**config.mk**
```make
export PLATFORM = asap7
export DESIGN_NAME = vga_frame_sched
export DESIGN_NICKNAME = d
export VERILOG_FILES = /design/src/rtl/vga_frame_sched.sv
export SDC_FILE = /design/constraint.sdc
export NUM_CORES = 1
export LEC_CHECK = 0
export BUFFER_PORTS_ARGS = -buffer_cell BUFx4_ASAP7_75t_R
export CAP_MARGIN = 20
export CORE_MARGIN = 1
export CORE_UTILIZATION = 52
export CORNER = BC
export DETAILED_ROUTE_END_ITERATION = 6
export PLACE_DENSITY = 0.86
export SYNTH_ARGS = -nofsm -noshare
export SYNTH_HDL_FRONTEND = slang
export SYNTH_SLANG_ARGS = --single-unit
```
**constraint.sdc**
```tcl
# times in ps, capacitances in fF
create_clock -name clk -period 260 [get_ports clk]
set_clock_uncertainty 20 [all_clocks]
set_input_delay 13 -clock clk [delete_from_list [all_inputs] [get_ports clk]]
set_output_delay 13 -clock clk [all_outputs]
set_load 2 [all_outputs]
```
**src/rtl/vga_frame_sched.sv**
```systemverilog
// Raster timing, per-line prefetch request scheduling and frame-boundary config
// shadowing for the VGA pattern datapath.
module vga_frame_sched #(
   parameter int unsigned H_ACTIVE = 640,
   parameter int unsigned H_FP     = 16,
   parameter int unsigned H_SYNC   = 96,
   parameter int unsigned H_BP     = 48,
   parameter int unsigned V_ACTIVE = 480,
   parameter int unsigned V_FP     = 10,
   parameter int unsigned V_SYNC   = 2,
   parameter int unsigned V_BP     = 33
) (
   input  logic       clk,
   input  logic       rst,
   input  logic       pix_en,
   input  logic [7:0] cfg_in,
   input  logic       cfg_wr,
   input  logic       line_ack,
   output logic       hsync,
   output logic       vsync,
   output logic       display_on,
   output logic [9:0] hpos,
   output logic [9:0] vpos,
   output logic [7:0] cfg_active,
   output logic       cfg_pending,
   output logic [7:0] frame_cnt,
   output logic       line_req,
   output logic [9:0] line_num,
   output logic       line_miss,
   output logic [7:0] miss_cnt
);

   localparam int unsigned H_TOTAL = H_ACTIVE + H_FP + H_SYNC + H_BP;
   localparam int unsigned V_TOTAL = V_ACTIVE + V_FP + V_SYNC + V_BP;

   localparam logic [9:0] H_LAST   = 10'(H_TOTAL - 1);
   localparam logic [9:0] V_LAST   = 10'(V_TOTAL - 1);
   localparam logic [9:0] H_VIS    = 10'(H_ACTIVE);
   localparam logic [9:0] V_VIS    = 10'(V_ACTIVE);
   localparam logic [9:0] HS_START = 10'(H_ACTIVE + H_FP);
   localparam logic [9:0] HS_END   = 10'(H_ACTIVE + H_FP + H_SYNC);
   localparam logic [9:0] VS_START = 10'(V_ACTIVE + V_FP);
   localparam logic [9:0] VS_END   = 10'(V_ACTIVE + V_FP + V_SYNC);

   typedef enum logic {StIdle, StReq} req_state_e;

   req_state_e state;
   logic [7:0] cfg_shadow;
   logic [9:0] h_nxt, v_nxt, line_nxt;
   logic       h_last, v_last, frame_end, req_start, req_expire;

   // Syncs and display_on are computed from the next position so they stay
   // aligned with the registered hpos/vpos.
   always_comb begin
      h_last     = (hpos == H_LAST);
      v_last     = (vpos == V_LAST);
      h_nxt      = h_last ? 10'd0 : hpos + 10'd1;
      line_nxt   = v_last ? 10'd0 : vpos + 10'd1;
      v_nxt      = h_last ? line_nxt : vpos;
      frame_end  = pix_en & h_last & v_last;
      req_start  = pix_en & (h_nxt == H_VIS) & (line_nxt < V_VIS);
      req_expire = pix_en & (h_nxt == H_LAST);
   end

   always_ff @(posedge clk or posedge rst) begin
      if (rst) begin
         hpos       <= '0;
         vpos       <= '0;
         hsync      <= 1'b1;
         vsync      <= 1'b1;
         display_on <= 1'b1;
         frame_cnt  <= '0;
      end else if (pix_en) begin
         hpos       <= h_nxt;
         vpos       <= v_nxt;
         hsync      <= !((h_nxt >= HS_START) && (h_nxt < HS_END));
         vsync      <= !((v_nxt >= VS_START) && (v_nxt < VS_END));
         display_on <= (h_nxt < H_VIS) && (v_nxt < V_VIS);
         if (frame_end) frame_cnt <= frame_cnt + 8'd1;
      end
   end

   // A write on the boundary edge still commits the older pending value.
   always_ff @(posedge clk or posedge rst) begin
      if (rst) begin
         cfg_shadow  <= '0;
         cfg_pending <= 1'b0;
         cfg_active  <= '0;
      end else begin
         if (frame_end && cfg_pending) cfg_active <= cfg_shadow;
         if (cfg_wr) begin
            cfg_shadow  <= cfg_in;
            cfg_pending <= 1'b1;
         end else if (frame_end) begin
            cfg_pending <= 1'b0;
         end
      end
   end

   always_ff @(posedge clk or posedge rst) begin
      if (rst) begin
         state     <= StIdle;
         line_req  <= 1'b0;
         line_num  <= '0;
         line_miss <= 1'b0;
         miss_cnt  <= '0;
      end else begin
         line_miss <= 1'b0;
         unique case (state)
            StIdle: begin
               if (req_start) begin
                  state    <= StReq;
                  line_req <= 1'b1;
                  line_num <= line_nxt;
               end
            end
            StReq: begin
               if (line_ack) begin
                  state    <= StIdle;
                  line_req <= 1'b0;
               end else if (req_expire) begin
                  state     <= StIdle;
                  line_req  <= 1'b0;
                  line_miss <= 1'b1;
                  if (miss_cnt != 8'hFF) miss_cnt <= miss_cnt + 8'd1;
               end
            end
         endcase
      end
   end

endmodule

```
**asap7_excerpts/config.mk**
```make
# Some lines of asap7/config.mk
# A value set with ?= is a default, which the design's own settings replace.
export DONT_USE_CELLS          = *x1p*_ASAP7* *xp*_ASAP7*
export DONT_USE_CELLS          += SDF* ICG*
export PLACE_DENSITY ?= 0.60
export MIN_ROUTING_LAYER       ?= M2
export MIN_CLK_ROUTING_LAYER   ?= M4
export MAX_ROUTING_LAYER       ?= M7
```
**asap7_excerpts/tech.lef**
```lef
# Some lines of asap7/lef/asap7_tech_1x_201209.lef
LAYER M2
  TYPE ROUTING ;
  DIRECTION HORIZONTAL ;
  WIDTH 0.018 ;
  PITCH 0.045 0.036 ;
END M2
LAYER M3
  TYPE ROUTING ;
  DIRECTION VERTICAL ;
  PITCH 0.036 ;
  WIDTH 0.018 ;
END M3
LAYER M4
  TYPE ROUTING ;
  DIRECTION HORIZONTAL ;
  PITCH 0.048 ;
  WIDTH 0.024 ;
END M4
LAYER M5
  TYPE ROUTING ;
  DIRECTION VERTICAL ;
  PITCH 0.048 ;
  WIDTH 0.024 ;
END M5
LAYER M6
  TYPE ROUTING ;
  DIRECTION HORIZONTAL ;
  PITCH 0.064 ;
  WIDTH 0.032 ;
END M6
LAYER M7
  TYPE ROUTING ;
  DIRECTION VERTICAL ;
  PITCH 0.064 ;
  WIDTH 0.032 ;
  TYPE ROUTING ;
  DIRECTION VERTICAL ;
END M7
# Some lines of asap7/lef/asap7sc7p5t_28_R_1x_220121a.lef
SITE asap7sc7p5t
  CLASS CORE ;
  SIZE 0.054 BY 0.270 ;
END asap7sc7p5t
```
**asap7_excerpts/setRC.tcl**
```tcl
# Some lines of asap7/setRC.tcl
# Resistance in kohm and capacitance in fF, per um of wire. Final timing uses extracted values instead.
set_layer_rc -layer M2 -resistance 4.62311E-02 -capacitance 1.84542E-01
set_layer_rc -layer M3 -resistance 3.63251E-02 -capacitance 1.53955E-01
set_layer_rc -layer M4 -resistance 2.03083E-02 -capacitance 1.89434E-01
set_layer_rc -layer M5 -resistance 1.93005E-02 -capacitance 1.71593E-01
set_layer_rc -layer M6 -resistance 1.18619E-02 -capacitance 1.76146E-01
set_layer_rc -layer M7 -resistance 1.25311E-02 -capacitance 1.47030E-01
set_wire_rc -signal -resistance 3.23151E-02 -capacitance 1.73323E-01
set_wire_rc -clock -resistance 5.13971E-02 -capacitance 1.44549E-01
```
**asap7_excerpts/cells.lib**
```liberty
/* Excerpt of the cell library that the flow read, with its values unchanged. It holds, for a
   selection of cell families, the type with the most total area after synthesis (run 1). Some cells
   of the worst setup path after synthesis (run 1) are included. Some of that path's arcs have their
   delay table, with only the index points near the path's slews and loads. Of an arc's conditions,
   only those that set its delay on the path are kept. Further tables are examples, with their first
   few index points only. All files have the units and conditions of the first. Everything else is
   left out. */
/* asap7/lib/NLDM/asap7sc7p5t_INVBUF_RVT_FF_nldm_220122.lib.gz */
library (asap7sc7p5t_INVBUF_RVT_FF_nldm_211120) {
  delay_model : table_lookup;
  capacitive_load_unit (1,ff);
  leakage_power_unit : "1pW";
  time_unit : "1ps";
  voltage_unit : "1V";
  nom_temperature : 0;
  nom_voltage : 0.77;
  operating_conditions (PVT_0P77V_0C) {
    process : 1;
    temperature : 0;
    voltage : 0.77;
  }
  lu_table_template (delay_template_7x7_x1) {
    variable_1 : input_net_transition;
    variable_2 : total_output_net_capacitance;
  }
  cell (BUFx6f_ASAP7_75t_R) {
    area : 0.1458;
    pin (Y) {
      direction : output;
      function : "A";
      max_capacitance : 184.32;
      timing () {
        related_pin : "A";
        timing_sense : positive_unate;
        timing_type : combinational;
        cell_fall (delay_template_7x7_x1) {
          index_1 ("5, 10, 20, 40");
          index_2 ("5.76, 11.52");
          values ( \
            "13.293, 16.0337", \
            "14.9841, 17.745", \
            "18.0847, 20.795", \
            "22.59, 25.426" \
          );
        }
      }
    }
    pin (A) {
      direction : input;
      capacitance : 1.33316;
    }
  }
  cell (INVx1_ASAP7_75t_R) {
    area : 0.04374;
    leakage_power () {
      value : 32.6162;
    }
    pin (Y) {
      direction : output;
      function : "!A";
      max_capacitance : 46.08;
    }
    pin (A) {
      direction : input;
      capacitance : 0.683716;
    }
  }
}
/* asap7/lib/NLDM/asap7sc7p5t_OA_RVT_FF_nldm_211120.lib.gz */
library (asap7sc7p5t_OA_RVT_FF_nldm_211120) {
  lu_table_template (delay_template_7x7_x1) {
    variable_1 : input_net_transition;
    variable_2 : total_output_net_capacitance;
  }
  cell (OA21x2_ASAP7_75t_R) {
    area : 0.10206;
    pin (Y) {
      direction : output;
      function : "(A1 * B) + (A2 * B)";
      max_capacitance : 92.16;
      timing () {
        related_pin : "B";
        timing_sense : positive_unate;
        timing_type : combinational;
        when : "(A1 * !A2)";
        cell_rise (delay_template_7x7_x1) {
          index_1 ("5, 10, 20");
          index_2 ("1.44, 2.88");
          values ( \
            "16.2206, 18.7715", \
            "17.1387, 19.688", \
            "18.9316, 21.4773" \
          );
        }
      }
    }
    pin (A1) {
      direction : input;
      capacitance : 0.618357;
    }
    pin (A2) {
      direction : input;
      capacitance : 0.64849;
    }
    pin (B) {
      direction : input;
      capacitance : 0.636321;
    }
  }
}
/* asap7/lib/NLDM/asap7sc7p5t_SIMPLE_RVT_FF_nldm_211120.lib.gz */
library (asap7sc7p5t_SIMPLE_RVT_FF_nldm_250407) {
  lu_table_template (delay_template_7x7) {
    variable_1 : input_net_transition;
    variable_2 : total_output_net_capacitance;
  }
  power_lut_template (power_template_7x7) {
    variable_1 : input_transition_time;
    variable_2 : total_output_net_capacitance;
  }
  cell (NAND2x1_ASAP7_75t_R) {
    area : 0.08748;
    pin (Y) {
      direction : output;
      function : "(!A) + (!B)";
      max_capacitance : 46.08;
      timing () {
        related_pin : "B";
        timing_sense : negative_unate;
        timing_type : combinational;
        cell_rise (delay_template_7x7) {
          index_1 ("5, 10");
          index_2 ("0.72, 1.44, 2.88");
          values ( \
            "6.22961, 8.31209, 12.2772", \
            "7.80387, 9.91639, 13.8902" \
          );
        }
      }
    }
    pin (A) {
      direction : input;
      capacitance : 1.07898;
    }
    pin (B) {
      direction : input;
      capacitance : 1.08055;
    }
  }
  cell (OR2x2_ASAP7_75t_R) {
    area : 0.08748;
    pin (Y) {
      direction : output;
      function : "(A) + (B)";
      max_capacitance : 92.16;
      timing () {
        related_pin : "B";
        timing_sense : positive_unate;
        timing_type : combinational;
        cell_fall (delay_template_7x7) {
          index_1 ("10, 20, 40, 80");
          index_2 ("1.44, 2.88, 5.76");
          values ( \
            "17.7157, 20.1673, 24.2669", \
            "20.7449, 23.1828, 27.2918", \
            "25.3558, 27.8826, 32.067", \
            "31.7211, 34.3749, 38.662" \
          );
        }
      }
    }
    pin (A) {
      direction : input;
      capacitance : 0.574119;
    }
    pin (B) {
      direction : input;
      capacitance : 0.572042;
    }
  }
  cell (XNOR2x2_ASAP7_75t_R) {
    area : 0.16038;
    cell_leakage_power : 154.365;
    leakage_power () {
      value : 154.365;
    }
    pin (Y) {
      direction : output;
      function : "(A * B) + (!A * !B)";
      max_capacitance : 92.16;
      internal_power () {
        related_pin : "B";
        rise_power (power_template_7x7) {
          index_1 ("5, 10, 20");
          index_2 ("1.44, 2.88, 5.76");
          values ( \
            "1.28126, 1.30148, 1.31864", \
            "1.26902, 1.28803, 1.30624", \
            "1.2616, 1.28099, 1.29937" \
          );
        }
      }
    }
    pin (A) {
      direction : input;
      capacitance : 1.08224;
    }
    pin (B) {
      direction : input;
      capacitance : 1.01434;
    }
  }
}
/* asap7/lib/NLDM/asap7sc7p5t_SEQ_RVT_FF_nldm_220123.lib */
library (asap7sc7p5t_SEQ_RVT_FF_nldm_220123) {
  lu_table_template (delay_template_7x7) {
    variable_1 : input_net_transition;
    variable_2 : total_output_net_capacitance;
  }
  power_lut_template (passive_power_template_7x1) {
    variable_1 : input_transition_time;
  }
  cell (DFFASRHQNx1_ASAP7_75t_R) {
    area : 0.37908;
    leakage_power () {
      value : 190.671;
    }
    pin (QN) {
      direction : output;
      function : "IQN";
      max_capacitance : 46.08;
      timing () {
        related_pin : "CLK";
        timing_sense : non_unate;
        timing_type : rising_edge;
        cell_fall (delay_template_7x7) {
          index_1 ("5, 10");
          index_2 ("1.44, 2.88, 5.76");
          values ( \
            "40.4407, 46.7566, 56.3899", \
            "41.9779, 48.2945, 57.9249" \
          );
        }
      }
    }
    pin (CLK) {
      direction : input;
      capacitance : 0.503152;
      internal_power () {
        when : "(!D * !RESETN * !SETN * !QN)";
        rise_power (passive_power_template_7x1) {
          index_1 ("5, 10");
          values ( \
            "0.3345, 0.32966" \
          );
        }
      }
    }
    pin (D) {
      direction : input;
      capacitance : 0.623429;
    }
    pin (RESETN) {
      direction : input;
      capacitance : 0.802909;
    }
    pin (SETN) {
      direction : input;
      capacitance : 1.16446;
    }
    ff (IQN,IQNN) {
      clear : "!SETN";
      clocked_on : "CLK";
      next_state : "!D";
      preset : "!RESETN";
    }
  }
}
```
Word-level counts from Yosys, hierarchy flattened:

Cells that the tools add are included.

* add/sub/neg operators: 4
* magnitude comparators: 7
* equal/unequal tests: 7
* muxes and demuxes: 16
* bitwise logic cells: 7
* reductions and logical operators: 11

Operators by type and width (number)
* equality test 10 bit, second input constant: 4
* less-than comparator 10 x 9 -> 1 bit, second input constant: 3
* 2-to-1 mux 10 bit: 3
* adder 10 x 1 -> 10 bit, second input constant: 2
* less-than comparator 10 bit, second input constant: 2
* adder 8 x 1 -> 8 bit, second input constant: 2
* 2-to-1 mux 1 bit: 11
* >= comparator 10 bit, second input constant: 1
* >= comparator 10 x 9 -> 1 bit, second input constant: 1
* inequality test 8 bit, second input constant: 1
* AND reduction 2 bit: 3
* bitwise AND 1 bit: 5
* logical AND 1 bit: 4
* one-hot mux 1 bit (2 select lines): 2
* AND reduction 4 bit: 1
* inequality test 3 x 2 -> 1 bit, second input constant: 1
* zero test 1 bit: 2
* inequality test 2 bit, second input constant: 1
* NOT 1 bit: 2
* nonzero test 2 bit: 1

* flip-flop bits (word level): 69
* input bits: 13
* output and inout port bits: 60
* word-level logic and storage cells: 66

Depth between registers and ports, before layout:

Gate-level depths: netlist (run 1).

* depth in word-level cells: 7
* gate-level depth with buffers: 10
* mapped depth without buffers: 6

Worst setup path before layout (run 1):

No wires, ideal clock.

* path type: register -> register
* start: register hpos[0]
* end: register cfg_active[0]
* setup time: 14.6 ps
* arrival time: 251.0 ps
* data required time: 225.4 ps
* path slack: -25.6 ps
* stages on the path, launching flop included: 10
* buffers on the path: 3
* period minus slack after synthesis: 285.6 ps
* cells stage by stage: DFFASRHQNx1 > OR4x2 > OR5x1 > OR2x2 > BUFx6f > OR3x1 > BUFx6f > BUFx12f > NAND2x1 > OA21x2

* longest elaborated chain between the ends: 4

RTL lines
* from (decl): RTL line 22 `output logic [9:0] hpos,`
* from (signal assigned): RTL line 74 `hpos <= h_nxt;`
* equality test 10 bit: RTL line 55 `h_last = (hpos == H_LAST);`
* bitwise AND 1 bit (2 in a row): RTL line 60 `frame_end = pix_en & h_last & v_last;`
* logical AND 1 bit: RTL line 90 `if (frame_end && cfg_pending) cfg_active <= cfg_shadow;`
* to (signal assigned): RTL line 90
* to (decl): RTL line 24 `output logic [7:0] cfg_active,`

No other way between the ends.
A chain may end at the register's enable or synchronous reset.

Worst setup path in the final report (run 1):

* start: register hpos[1]
* end: register cfg_active[1]

Same word-level chain as after synthesis.

The excerpt's cells in the synthesized netlist (run 1):

Instances and area
* DFFASRHQNx1: number 69, total area 26.157 um^2
* XNOR2x2: number 26, total area 4.170 um^2
* INVx1: number 84, total area 3.674 um^2
* OA21x2: number 36, total area 3.674 um^2
* NAND2x1: number 31, total area 2.712 um^2
* OR2x2: number 12, total area 1.050 um^2
* BUFx6f: number 4, total area 0.583 um^2
* other types (26): number 145, total area 14.595 um^2
* all cells: number 407, total area 56.614 um^2

Cell delays on the worst setup path before layout (run 1):

No wires, ideal clock.

* path type: register -> register
* clock arrival at the launching flip-flop: 0.0 ps

Arc by arc
* DFFASRHQNx1: pins CLK -> QN, edges rise -> fall, input transition 0.0 ps, load 4.98 fF, cell delay 52.2 ps, arrival at the output 52.2 ps
* OR4x2: pins B -> Y, edges fall -> fall, input transition 36.8 ps, load 4.64 fF, cell delay 43.1 ps, arrival at the output 95.4 ps
* OR5x1: pins C -> Y, edges fall -> fall, input transition 20.7 ps, load 3.05 fF, cell delay 41.4 ps, arrival at the output 136.8 ps
* OR2x2: pins B -> Y, edges fall -> fall, input transition 23.7 ps, load 1.33 fF, cell delay 21.4 ps, arrival at the output 158.2 ps
* BUFx6f: pins A -> Y, edges fall -> fall, input transition 8.1 ps, load 7.65 fF, cell delay 15.2 ps, arrival at the output 173.5 ps
* OR3x1: pins C -> Y, edges fall -> fall, input transition 9.9 ps, load 1.33 fF, cell delay 22.8 ps, arrival at the output 196.2 ps
* BUFx6f: pins A -> Y, edges fall -> fall, input transition 12.0 ps, load 9.08 fF, cell delay 17.2 ps, arrival at the output 213.4 ps
* BUFx12f: pins A -> Y, edges fall -> fall, input transition 11.2 ps, load 7.35 fF, cell delay 14.7 ps, arrival at the output 228.1 ps
* NAND2x1: pins B -> Y, edges fall -> rise, input transition 7.3 ps, load 0.64 fF, cell delay 6.7 ps, arrival at the output 234.8 ps
* OA21x2: pins B -> Y, edges rise -> rise, input transition 12.5 ps, load 0.62 fF, cell delay 16.1 ps, arrival at the output 251.0 ps

* arrival time: 251.0 ps
* data required time: 225.4 ps
* path slack: -25.6 ps

==> impl_metrics.py, run 1 <==
metrics = {
    "timing": {
        "fin_ws_ps": -5.31,
        "fin_crit_ps": 265,
        "setup_violations": 9,
        "hold_viol_final": 0,
        "max_clock_freq_ghz": 3.77,
        "slew_violations": 0,
        "finalCritPeriodShare": 1.02,
        "grt_setup_unrepaired": "true",
        "whs_ps": 2.26,
        "worstMarginPinSlew_ps": 91.9,
        "fin_setup_tns_ps": -29.6,
        "slew_headroom": 0.713,
    },
    "power_and_ir_drop": {
        "p_leak_uw": 0.0459,
        "fin_total_pwr_uw": 1150,
        "p_per_area_nw_per_um2": 14900,
        "ir_worst_vdd_v": 0.00829,
    },
    "clock_network": {
        "clockBufferDepth": 2,
        "htreeDepth": 3,
        "cts_sinks": 69,
        "clk_latency_ps": 47,
        "numCtsBuffers": 9,
        "cts-root-buf": "BUFx2",
        "path_clk_slew_ps": 25,
        "cts_tree": "done",
    },
    "global_routing": {
        "grt_pass1_vias": 4220,
        "grt_max_degree": 27,
        "track_usage": 0.100,
        "globalRoute.totalOverflow": 0,
        "grt_pass1_wl_microns": 1980,
    },
    "place": {
        "dp_cells": 644,
        "io_buffer_count": 72,
        "dpl.hpwl_microns": 842,
        "dpl-instance-area_sq_um": 70.9,
        "routabilityCongestion": 0.555,
    },
    "cells_and_area": {
        "drive_gt1_frac": 0.454,
        "instances_no_fill": 722,
        "syn2layout_area_growth_pct": 36.2,
        "nNetsFinal": 655,
        "diodes": 0,
        "design_area_sq_um": 77.1,
    },
    "synth": {
        "syn-instance-count": 407,
        "ys.flop_type": "DFFASRHQNx1",
        "ys_types": 33,
        "ys_seq_elements": 69,
        "async_flop_share": 1.00,
        "synth_area_per_cell_sq_um": 0.139,
        "seq_area_frac_synth": 0.462,
        "ys_warn_count": 1,
        "synth_area_sq_um": 56.6,
    },
    "drt": {
        "drc": 0,
        "via_count": 4475,
        "post_drt_wl_per_cell_microns": 1.69,
        "wl_microns": 1220,
        "dr.pass1.iters": 4,
        "drt_iter0_drc": 201,
        "ant_nets": 0,
        "vias_per_cell": 6.20,
    },
    "die": {
        "die_w_microns": 12.4,
        "pin_count": 73,
        "design.core.area_sq_um": 106,
        "initial_utilization": 0.532,
        "core.rowCount": 38,
        "die_h_microns": 12.4,
        "die_area_sq_um": 155,
    },
    "job": {
        "max_cap_viol_count": 0,
    },
    "hold_path": {
        "hold_path.class": "input pin to flip-flop",
    },
    "critical_path": {
        "slowest_delay_ps": 46,
        "required_ps": 274,
        "slowest_stage": "DFFASRHQNx1",
        "cp_max_fo": 8,
        "crit_path_end_kind": "flip-flop",
        "crit_chain": "BUFx3 -> OR4x2 -> OR5x1 -> OR2x2 -> OR3x1 -> BUFx6f -> NAND2x1 -> OA21x2",
        "worstSetupStartpointType": "flip-flop",
        "worstPathArrival_ps": 279,
        "crit_type": "flip-flop to flip-flop",
    },
    "outcome": {
        "outcome": "finished, violations left",
        "violations": "negative setup slack",
    },
}
-- registers in the layout (all words and copies together) (netlist names) --
name / flops
cfg_active: 8
cfg_pending: 1
cfg_shadow: 8
display_on: 1
frame_cnt: 8
hpos: 10
hsync: 1
line_miss: 1
line_num: 10
line_req: 1
miss_cnt: 8
state: 1
vpos: 10
vsync: 1
-- critical path, delay by kind of cell (launching register included) --
kind | cells | cell delay (ps)
AOI/OAI and AO/OA | 1 | 16
DFF | 1 | 46
buffers and inverters | 2 | 38
and+or+nand+nor | 5 | 128
-- routing by layer --
| metal | track usage | vias to the layer above | routed length, microns |
|---|---|---|---|
| M1 | - | 1700 | - |
| M2 | 0.226 | 2386 | 409 |
| M3 | 0.205 | 332 | 610 |
| M4 | 0.0279 | 57 | 146 |
| M5 | 0.0329 | 0 | 52 |
| M6 | 0 | 0 | 0 |
| M7 | 0 | - | 0 |
-- metrics by stage --
step           setup WS [ps]   util
6_report               -5.31  0.725
5_1_grt                -6.72  0.725
4_1_cts                 1.21  0.721
3_5_place_dp           -3.13  0.667
3_3_place_gp           0.950  0.667
2_1_floorplan          -24.0      -
-- cell usage in the layout (no fill, tap or decap), drive strengths merged --
cell type  instances
OR4               11
AND5               5
BUF              188
INV               87
OA31               2
AND4               5
NAND2             31
AND2              12
XNOR2             26
OR5                9
DFFASRHQN         69
XOR2               1
OA21              36
OA211              3
AO31               1
NOR2              22
OR3               19
AO21              21
TIEHI             69
AOI221             1
OAI21              7
OR2               12
AOI21              4
AND3               5
-- final cells by class --
cell class	instances	area, sq um
inverter	84	3.72
timing repair buffer	176	15.9
multi-input combinational	233	24.7
tie	69	3.02
tap	76	2.22
sequential	69	26.2
clock buffer	12	1.18
clock inverter	3	0.233
fill	502	29.3
-- cell usage after synthesis, types with 2 or more instances --
| master | instances | area, sq um |
|---|---|---|
| DFFASRHQNx1 | 69 | 26.2 |
| BUFx3 | 2 | 0.175 |
| OR2x2 | 12 | 1.05 |
| OR5x1 | 8 | 0.933 |
| OR4x1 | 10 | 1.02 |
| NOR2x1 | 22 | 1.92 |
| OA31x2 | 2 | 0.437 |
| NAND2x1 | 31 | 2.71 |
| BUFx4f | 5 | 0.583 |
| AOI21x1 | 4 | 0.467 |
| OAI21x1 | 7 | 0.816 |
| AND3x1 | 5 | 0.437 |
| AND2x2 | 12 | 1.05 |
| AND4x1 | 5 | 0.510 |
| INVx1 | 84 | 3.67 |
| OA211x2 | 3 | 0.350 |
| XNOR2x2 | 26 | 4.17 |
| AO21x1 | 20 | 1.75 |
| OA21x2 | 36 | 3.67 |
| BUFx2 | 8 | 0.583 |
| AND5x1 | 5 | 0.583 |
| BUFx6f | 4 | 0.583 |
| OR3x1 | 17 | 1.49 |
-- path summary, 6_finish.rpt --
path,endpoint,cells after the start,startpoint,slack (ps)
worst max-delay path,cfg_active[1],8,hpos[1],-5
worst min-delay path,line_req,6,line_ack,2
worst max register to register,cfg_active[1],8,hpos[1],-5
worst min register to register,miss_cnt[7],1,miss_cnt[7],22
max in group asynchronous,cfg_active[1],8,rst,142
min in group asynchronous,vsync,7,rst,12
-- kinds of logic after synthesis --
group,count (synthesis),share of synthesized area
other,1,0.000773
AO/OA/AOI/OAI,75,0.142
flip-flops,69,0.462
buffers and inverters,104,0.104
AND/OR/NAND/NOR,131,0.215
XOR/XNOR,27,0.0765
-- report_power, final --
part | internal, uW | switching [uW] | leakage [uW]
logic | 262 | 236 | 0.0369
clock network | 104 | 145 | 0.00101
registers | 364 | 36.1 | 0.00799
total | 730 | 417 | 0.0459
-- timing repair --
item / CTS / global route
endpoints found under the hold margin: 52 / 0
endpoints found under the setup margin: 15 / 19
setup buffers: 2 / 4
cloned: 1 / 1
hold buffers: 55 / 0
pin swaps: 7 / 4
resized for setup: 1 / 1
(Power assumes the default switching activity.)
==> run 2: changes to the inputs <==
Settings changed: PLACE_DENSITY 0.86 to 0.83.
==> run 2 against run 1 <==
Against the previous run:
- the run ends with negative hold slack, negative setup slack unresolved
- sequential share of layout area decreased by 0.54 points
- highest routed layer unchanged
- largest power group unchanged
- worst setup slack got worse by 2.5 ps
- worst hold slack got worse by 2.6 ps
- critical path depth decreased by 1
==> impl_metrics.py, run 2 (synthesis gave the netlist of run 1 again) <==
metrics = {
    "global_routing": {
        "grt_pass1_vias": 4184,
        "globalRoute.totalOverflow": 0,
        "m4_usage": 0.0289,
        "grt_max_degree": 43,
        "use_m2": 0.220,
        "track_usage": 0.0985,
        "grt_pass1_wl_microns": 1960,
        "grt_util_m3": 0.201,
        "busiest_layer": "M2",
    },
    "clock_network": {
        "htreeDepth": 3,
        "path_clk_slew_ps": 25,
        "cts-root-buf": "BUFx2",
        "clockBufferDepth": 2,
        "numCtsBuffers": 9,
        "clk_latency_ps": 47,
        "cts_tree": "done",
        "cts_sinks": 69,
    },
    "power_and_ir_drop": {
        "swShare": 0.347,
        "seqPwrFrac": 0.329,
        "p_per_area_nw_per_um2": 15400,
        "p_leak_uw": 0.0475,
        "ir_worst_vdd_v": 0.00839,
        "combPwrFrac": 0.417,
        "p_int_uw": 789,
        "p_switching_uw": 420,
        "clock_power_share": 0.254,
    },
    "drt": {
        "wl_m3_microns": 618,
        "vias_per_cell": 6.23,
        "via_count": 4529,
        "wl_m2_microns": 406,
        "wl_microns": 1220,
        "wl_m4_microns": 148,
        "dr.pass1.iters": 4,
        "drc": 0,
        "drt_iter0_drc": 127,
        "post_drt_wl_per_cell_microns": 1.68,
        "ant_nets": 0,
    },
    "outcome": {
        "violations": "negative hold slack, negative setup slack",
        "outcome": "finished, violations left",
    },
    "timing": {
        "fin_setup_tns_ps": -27.3,
        "fin_ws_ps": -7.86,
        "hold_viol_final": 1,
        "slew_headroom": 0.531,
        "grt_setup_unrepaired": "true",
        "setup_violations": 10,
        "slew_violations": 0,
        "max_clock_freq_ghz": 3.73,
        "finalCritPeriodShare": 1.03,
        "worstMarginPinSlew_ps": 150,
        "whs_ps": -0.309,
        "fin_crit_ps": 268,
    },
    "cells_and_area": {
        "reg.largest.list": "hpos: 10 flops, line_num: 10 flops, vpos: 10 flops",
        "final_util": 0.737,
        "diodes": 0,
        "layout_commonest_cell": "INVx1",
        "nNetsFinal": 659,
        "syn2layout_area_growth_pct": 38.4,
        "design_area_sq_um": 78.4,
        "layout_common_cells": "82 x INVx1, 72 x BUFx4, 69 x DFFASRHQNx1, 69 x TIEHIx1, 61 x BUFx2",
        "drive_gt1_frac": 0.469,
    },
    "critical_path": {
        "crit_path_end_kind": "flip-flop",
        "path_buf_inv": 1,
        "slowest_stage": "DFFASRHQNx1",
        "worstSetupStartpointType": "flip-flop",
        "path_delay_family": "simple AND/OR/NAND/NOR gates",
        "crit_type": "flip-flop to flip-flop",
        "worst_path_most_repeated_cell": "OR5x1",
        "reg2reg_slack_ps": -8,
        "crit_chain": "OR5x1 -> BUFx6f -> OR4x1 -> OR5x1 -> OA211x2 -> OR5x1 -> OA21x2",
        "worstPathArrival_ps": 291,
        "required_ps": 284,
        "cp_max_fo": 8,
        "slowest_delay_ps": 48,
    },
    "hold_path": {
        "hold_path.class": "input pin to async pin",
    },
    "place": {
        "io_buffer_count": 72,
        "dpl.hpwl_microns": 840,
        "dpl-instance-area_sq_um": 71.1,
        "routabilityCongestion": 0.555,
    },
    "die": {
        "die_area_sq_um": 155,
        "initial_utilization": 0.532,
        "pin_count": 73,
        "die_h_microns": 12.4,
        "die_w_microns": 12.4,
        "core.rowCount": 38,
        "design.core.area_sq_um": 106,
    },
    "job": {
        "max_cap_viol_count": 0,
    },
}
[run 2: cell count changes in the layout (fill, tap and decap cells not counted), sizes merged]
| cell | delta |
|---|---|
| BUF | +5 |
[run 2: worst reg2reg max path, stage by stage (launching register included)]
cell and delay (ps):
DFFASRHQNx1 48, OR5x1 41, BUFx6f 19, OR4x1 38
OR5x1 35, OA211x2 26, OR5x1 26, OA21x2 14
[run 2: cell type report]
class	instances	area, sq um
clock inverters	3	0.262
multi-input cells	233	25.1
fillers	513	28.0
repair buffers	180	16.3
inverters	84	3.72
well taps	76	2.22
clock buffers	13	1.59
flip-flops and latches	69	26.2
tie cells	69	3.02
[run 2: stage by stage]
step	setup WS (ps)	total power, uW	std cells
floorplan	-24.0	718	475
global placement	0.439	852	646
detailed placement	-2.58	856	646
CTS	-3.38	1200	722
global route	-10.5	1250	727
finish	-7.86	1210	727
[run 2: metal layers]
| metal | vias up | part of all wire |
|---|---|---|
| M7 | - | 0 |
| M5 | 0 | 0.037 |
| M4 | 53 | 0.12 |
| M6 | 0 | 0 |
| M3 | 347 | 0.51 |
| M2 | 2419 | 0.33 |
| M1 | 1710 | - |
[run 2: path summary, 6_finish.rpt]
check,end,cells past startpoint,from
max,vsync,7,hpos[1]
min,line_num[0],4,rst
max reg2reg,vsync,7,hpos[1]
min reg2reg,miss_cnt[7],1,miss_cnt[7]
max in group asynchronous,cfg_active[4],5,rst
min in group clk,line_req,6,line_ack
[run 2: what timing repair did]
action / in CTS / in global routing
endpoints found under the hold margin: 61 / 0
pin swaps: 9 / 15
setup endpoints to repair: 15 / 14
resized for setup: 1 / 9
gates cloned: 1 / 0
setup buffers: 8 / 5
hold buffers: 51 / 0
[run 2: power groups by stage]
stage	registers [uW]	logic [uW]	clock network (uW)
floorplan	413	305	0
global placement	407	446	0
detailed placement	408	449	0
CTS	397	489	310
global route	401	524	323
finish	398	504	308
==> run 3: changes to the inputs <==
Settings changed: CORE_MARGIN 1 to not set, SETUP_SLACK_MARGIN set to 15.0.
==> run 3 against run 2 <==
Against the previous run:
- the run ends with negative setup slack unresolved
- count of clock-buffer cells in the layout unchanged
- combinational power up 3%
- routed wire length increased by 1.1%
- flip-flop and latch count unchanged
- power hardly changed
- critical endpoint unchanged
- largest cell class unchanged
==> impl_metrics.py, run 3 (synthesis gave the netlist of run 1 again) <==
metrics = {
    "drt": {
        "post_drt_wl_per_cell_microns": 1.68,
        "wl_m3_microns": 619,
        "drt_iter0_drc": 54,
        "vias_per_cell": 6.17,
        "wl_m4_microns": 123,
        "wl_microns": 1230,
        "via_count": 4530,
        "wl_m2_microns": 436,
        "dr.pass1.iters": 3,
        "ant_nets": 0,
        "drc": 0,
    },
    "power_and_ir_drop": {
        "ir_worst_vdd_v": 0.00901,
        "p_switching_uw": 427,
        "p_int_uw": 784,
        "combPwrFrac": 0.428,
        "clock_power_share": 0.241,
        "fin_total_pwr_uw": 1210,
        "p_leak_uw": 0.0497,
        "p_per_area_nw_per_um2": 15200,
        "swShare": 0.353,
        "seqPwrFrac": 0.331,
    },
    "clock_network": {
        "clk_latency_ps": 47,
        "htreeDepth": 3,
        "clockBufferDepth": 2,
        "path_clk_slew_ps": 31,
        "cts_sinks": 69,
        "cts-root-buf": "BUFx2",
        "cts_tree": "done",
        "numCtsBuffers": 9,
    },
    "outcome": {
        "outcome": "finished, violations left",
        "violations": "negative setup slack",
    },
    "critical_path": {
        "cp_max_fo": 8,
        "required_ps": 275,
        "worstSetupStartpointType": "flip-flop",
        "crit_type": "flip-flop to flip-flop",
        "worstPathArrival_ps": 277,
        "timing.rr.end": "vsync",
        "crit_path_end_kind": "flip-flop",
        "reg2reg_slack_ps": -2,
        "r2r-start": "hpos[2]",
        "reg2reg_depth": 9,
    },
    "cells_and_area": {
        "syn2layout_area_growth_pct": 40.9,
        "layout_common_cells": "81 x INVx1, 72 x BUFx4, 69 x DFFASRHQNx1, 69 x TIEHIx1, 64 x BUFx2",
        "design_area_sq_um": 79.8,
        "seq_area_sq_um": 26.2,
        "drive_gt1_frac": 0.480,
        "diodes": 0,
        "fillers": 499,
        "reg.largest.list": "hpos: 10 flops, line_num: 10 flops, vpos: 10 flops",
        "multi_input_area_sq_um": 25.6,
        "layout_commonest_cell": "INVx1",
        "nNetsFinal": 666,
    },
    "timing": {
        "fin_crit_ps": 262,
        "whs_ps": 4.23,
        "fin_ws_ps": -1.98,
        "hold_viol_final": 0,
        "max_clock_freq_ghz": 3.82,
        "grt_setup_unrepaired": "true",
        "fin_setup_tns_ps": -3.86,
        "slew_violations": 0,
        "finalCritPeriodShare": 1.01,
        "slew_headroom": 0.665,
        "worstMarginPinSlew_ps": 107,
        "setup_violations": 3,
    },
    "die": {
        "pin_count": 73,
        "die_w_microns": 12.4,
        "die_h_microns": 12.4,
        "initial_utilization": 0.532,
        "core.rowCount": 38,
        "die_area_sq_um": 155,
        "design.core.area_sq_um": 106,
    },
    "hold_path": {
        "hold_start": "cfg_wr",
        "hold_path.class": "input pin to flip-flop",
        "hold-path-cell-count": 6,
        "hold_path_end": "cfg_shadow[4]",
    },
    "place": {
        "io_buffer_count": 72,
        "dpl.hpwl_microns": 839,
        "dpl-instance-area_sq_um": 71.2,
        "routabilityCongestion": 0.545,
        "dp_slack_ps": -0.0871,
    },
    "global_routing": {
        "grt_pass1_vias": 4276,
        "globalRoute.totalOverflow": 0,
        "grt_max_degree": 32,
        "grt_pass1_wl_microns": 2010,
        "track_usage": 0.101,
    },
    "job": {
        "max_cap_viol_count": 0,
    },
}
-- run 3: stage by stage --
stage | std cells | util
CTS | 729 | 0.740
floorplan | 475 | -
global route | 734 | 0.750
detailed placement | 646 | 0.669
finish | 734 | 0.750
global placement | 646 | 0.669
-- run 3: what timing repair did --
action                     4_1_cts  5_1_grt
pin swaps                       30       16
setup buffers                   10        5
gates resized for setup         17       13
setup endpoints to repair       33       39
hold endpoints to repair        59        0
cloned                           3        0
hold buffers                    54        0
-- run 3: worst max-delay path, stage by stage, from the launching register on --
cell and delay (ps):
DFFASRHQNx1 46, OR5x1 40, BUFx6f 19, OR4x1 38, BUFx3 19, BUFx3 12, NAND2x1 6, OA211x2 20
OR5x1 13, OA21x2 15
-- run 3: worst max path at each step --
stage | slack, ps | cells past startpoint | from | to
after floorplan | -24 | 9 | hpos[0] | cfg_active[0]
after global placement | 1 | 7 | hpos[2] | line_num[1]
after detailed placement | -0.09 | 7 | hpos[2] | line_num[1]
after CTS | -2 | 9 | hpos[3] | vsync
after global routing | -8 | 9 | hpos[2] | vsync
final | -2 | 9 | hpos[2] | vsync
-- run 3: power groups by stage --
stage          clock network [uW]  logic (uW)  registers (uW)
2_1_floorplan                   0         305             413
3_3_place_gp                    0         455             409
3_5_place_dp                    0         456             411
4_1_cts                       293         502             401
5_1_grt                       306         537             405
6_report                      292         518             401
-- run 3: area by class of cell --
class,instances,share of cell area
Clock inverter,3,0.00347
Inverter,84,0.0473
Clock buffer,13,0.0185
Multi-Input combinational cell,234,0.321
Tap cell,76,0.0278
Sequential cell,69,0.328
Timing Repair Buffer,186,0.216
Tie cell,69,0.0378
-- run 3: layer usage --
layer | up-vias | share of wire | global-route usage
M6 | 0 | 0 | 0
M2 | 2454 | 0.35 | 0.228
M5 | 0 | 0.044 | 0.0365
M1 | 1724 | - | -
M4 | 54 | 0.10 | 0.0279
M3 | 298 | 0.50 | 0.205
M7 | - | 0 | 0
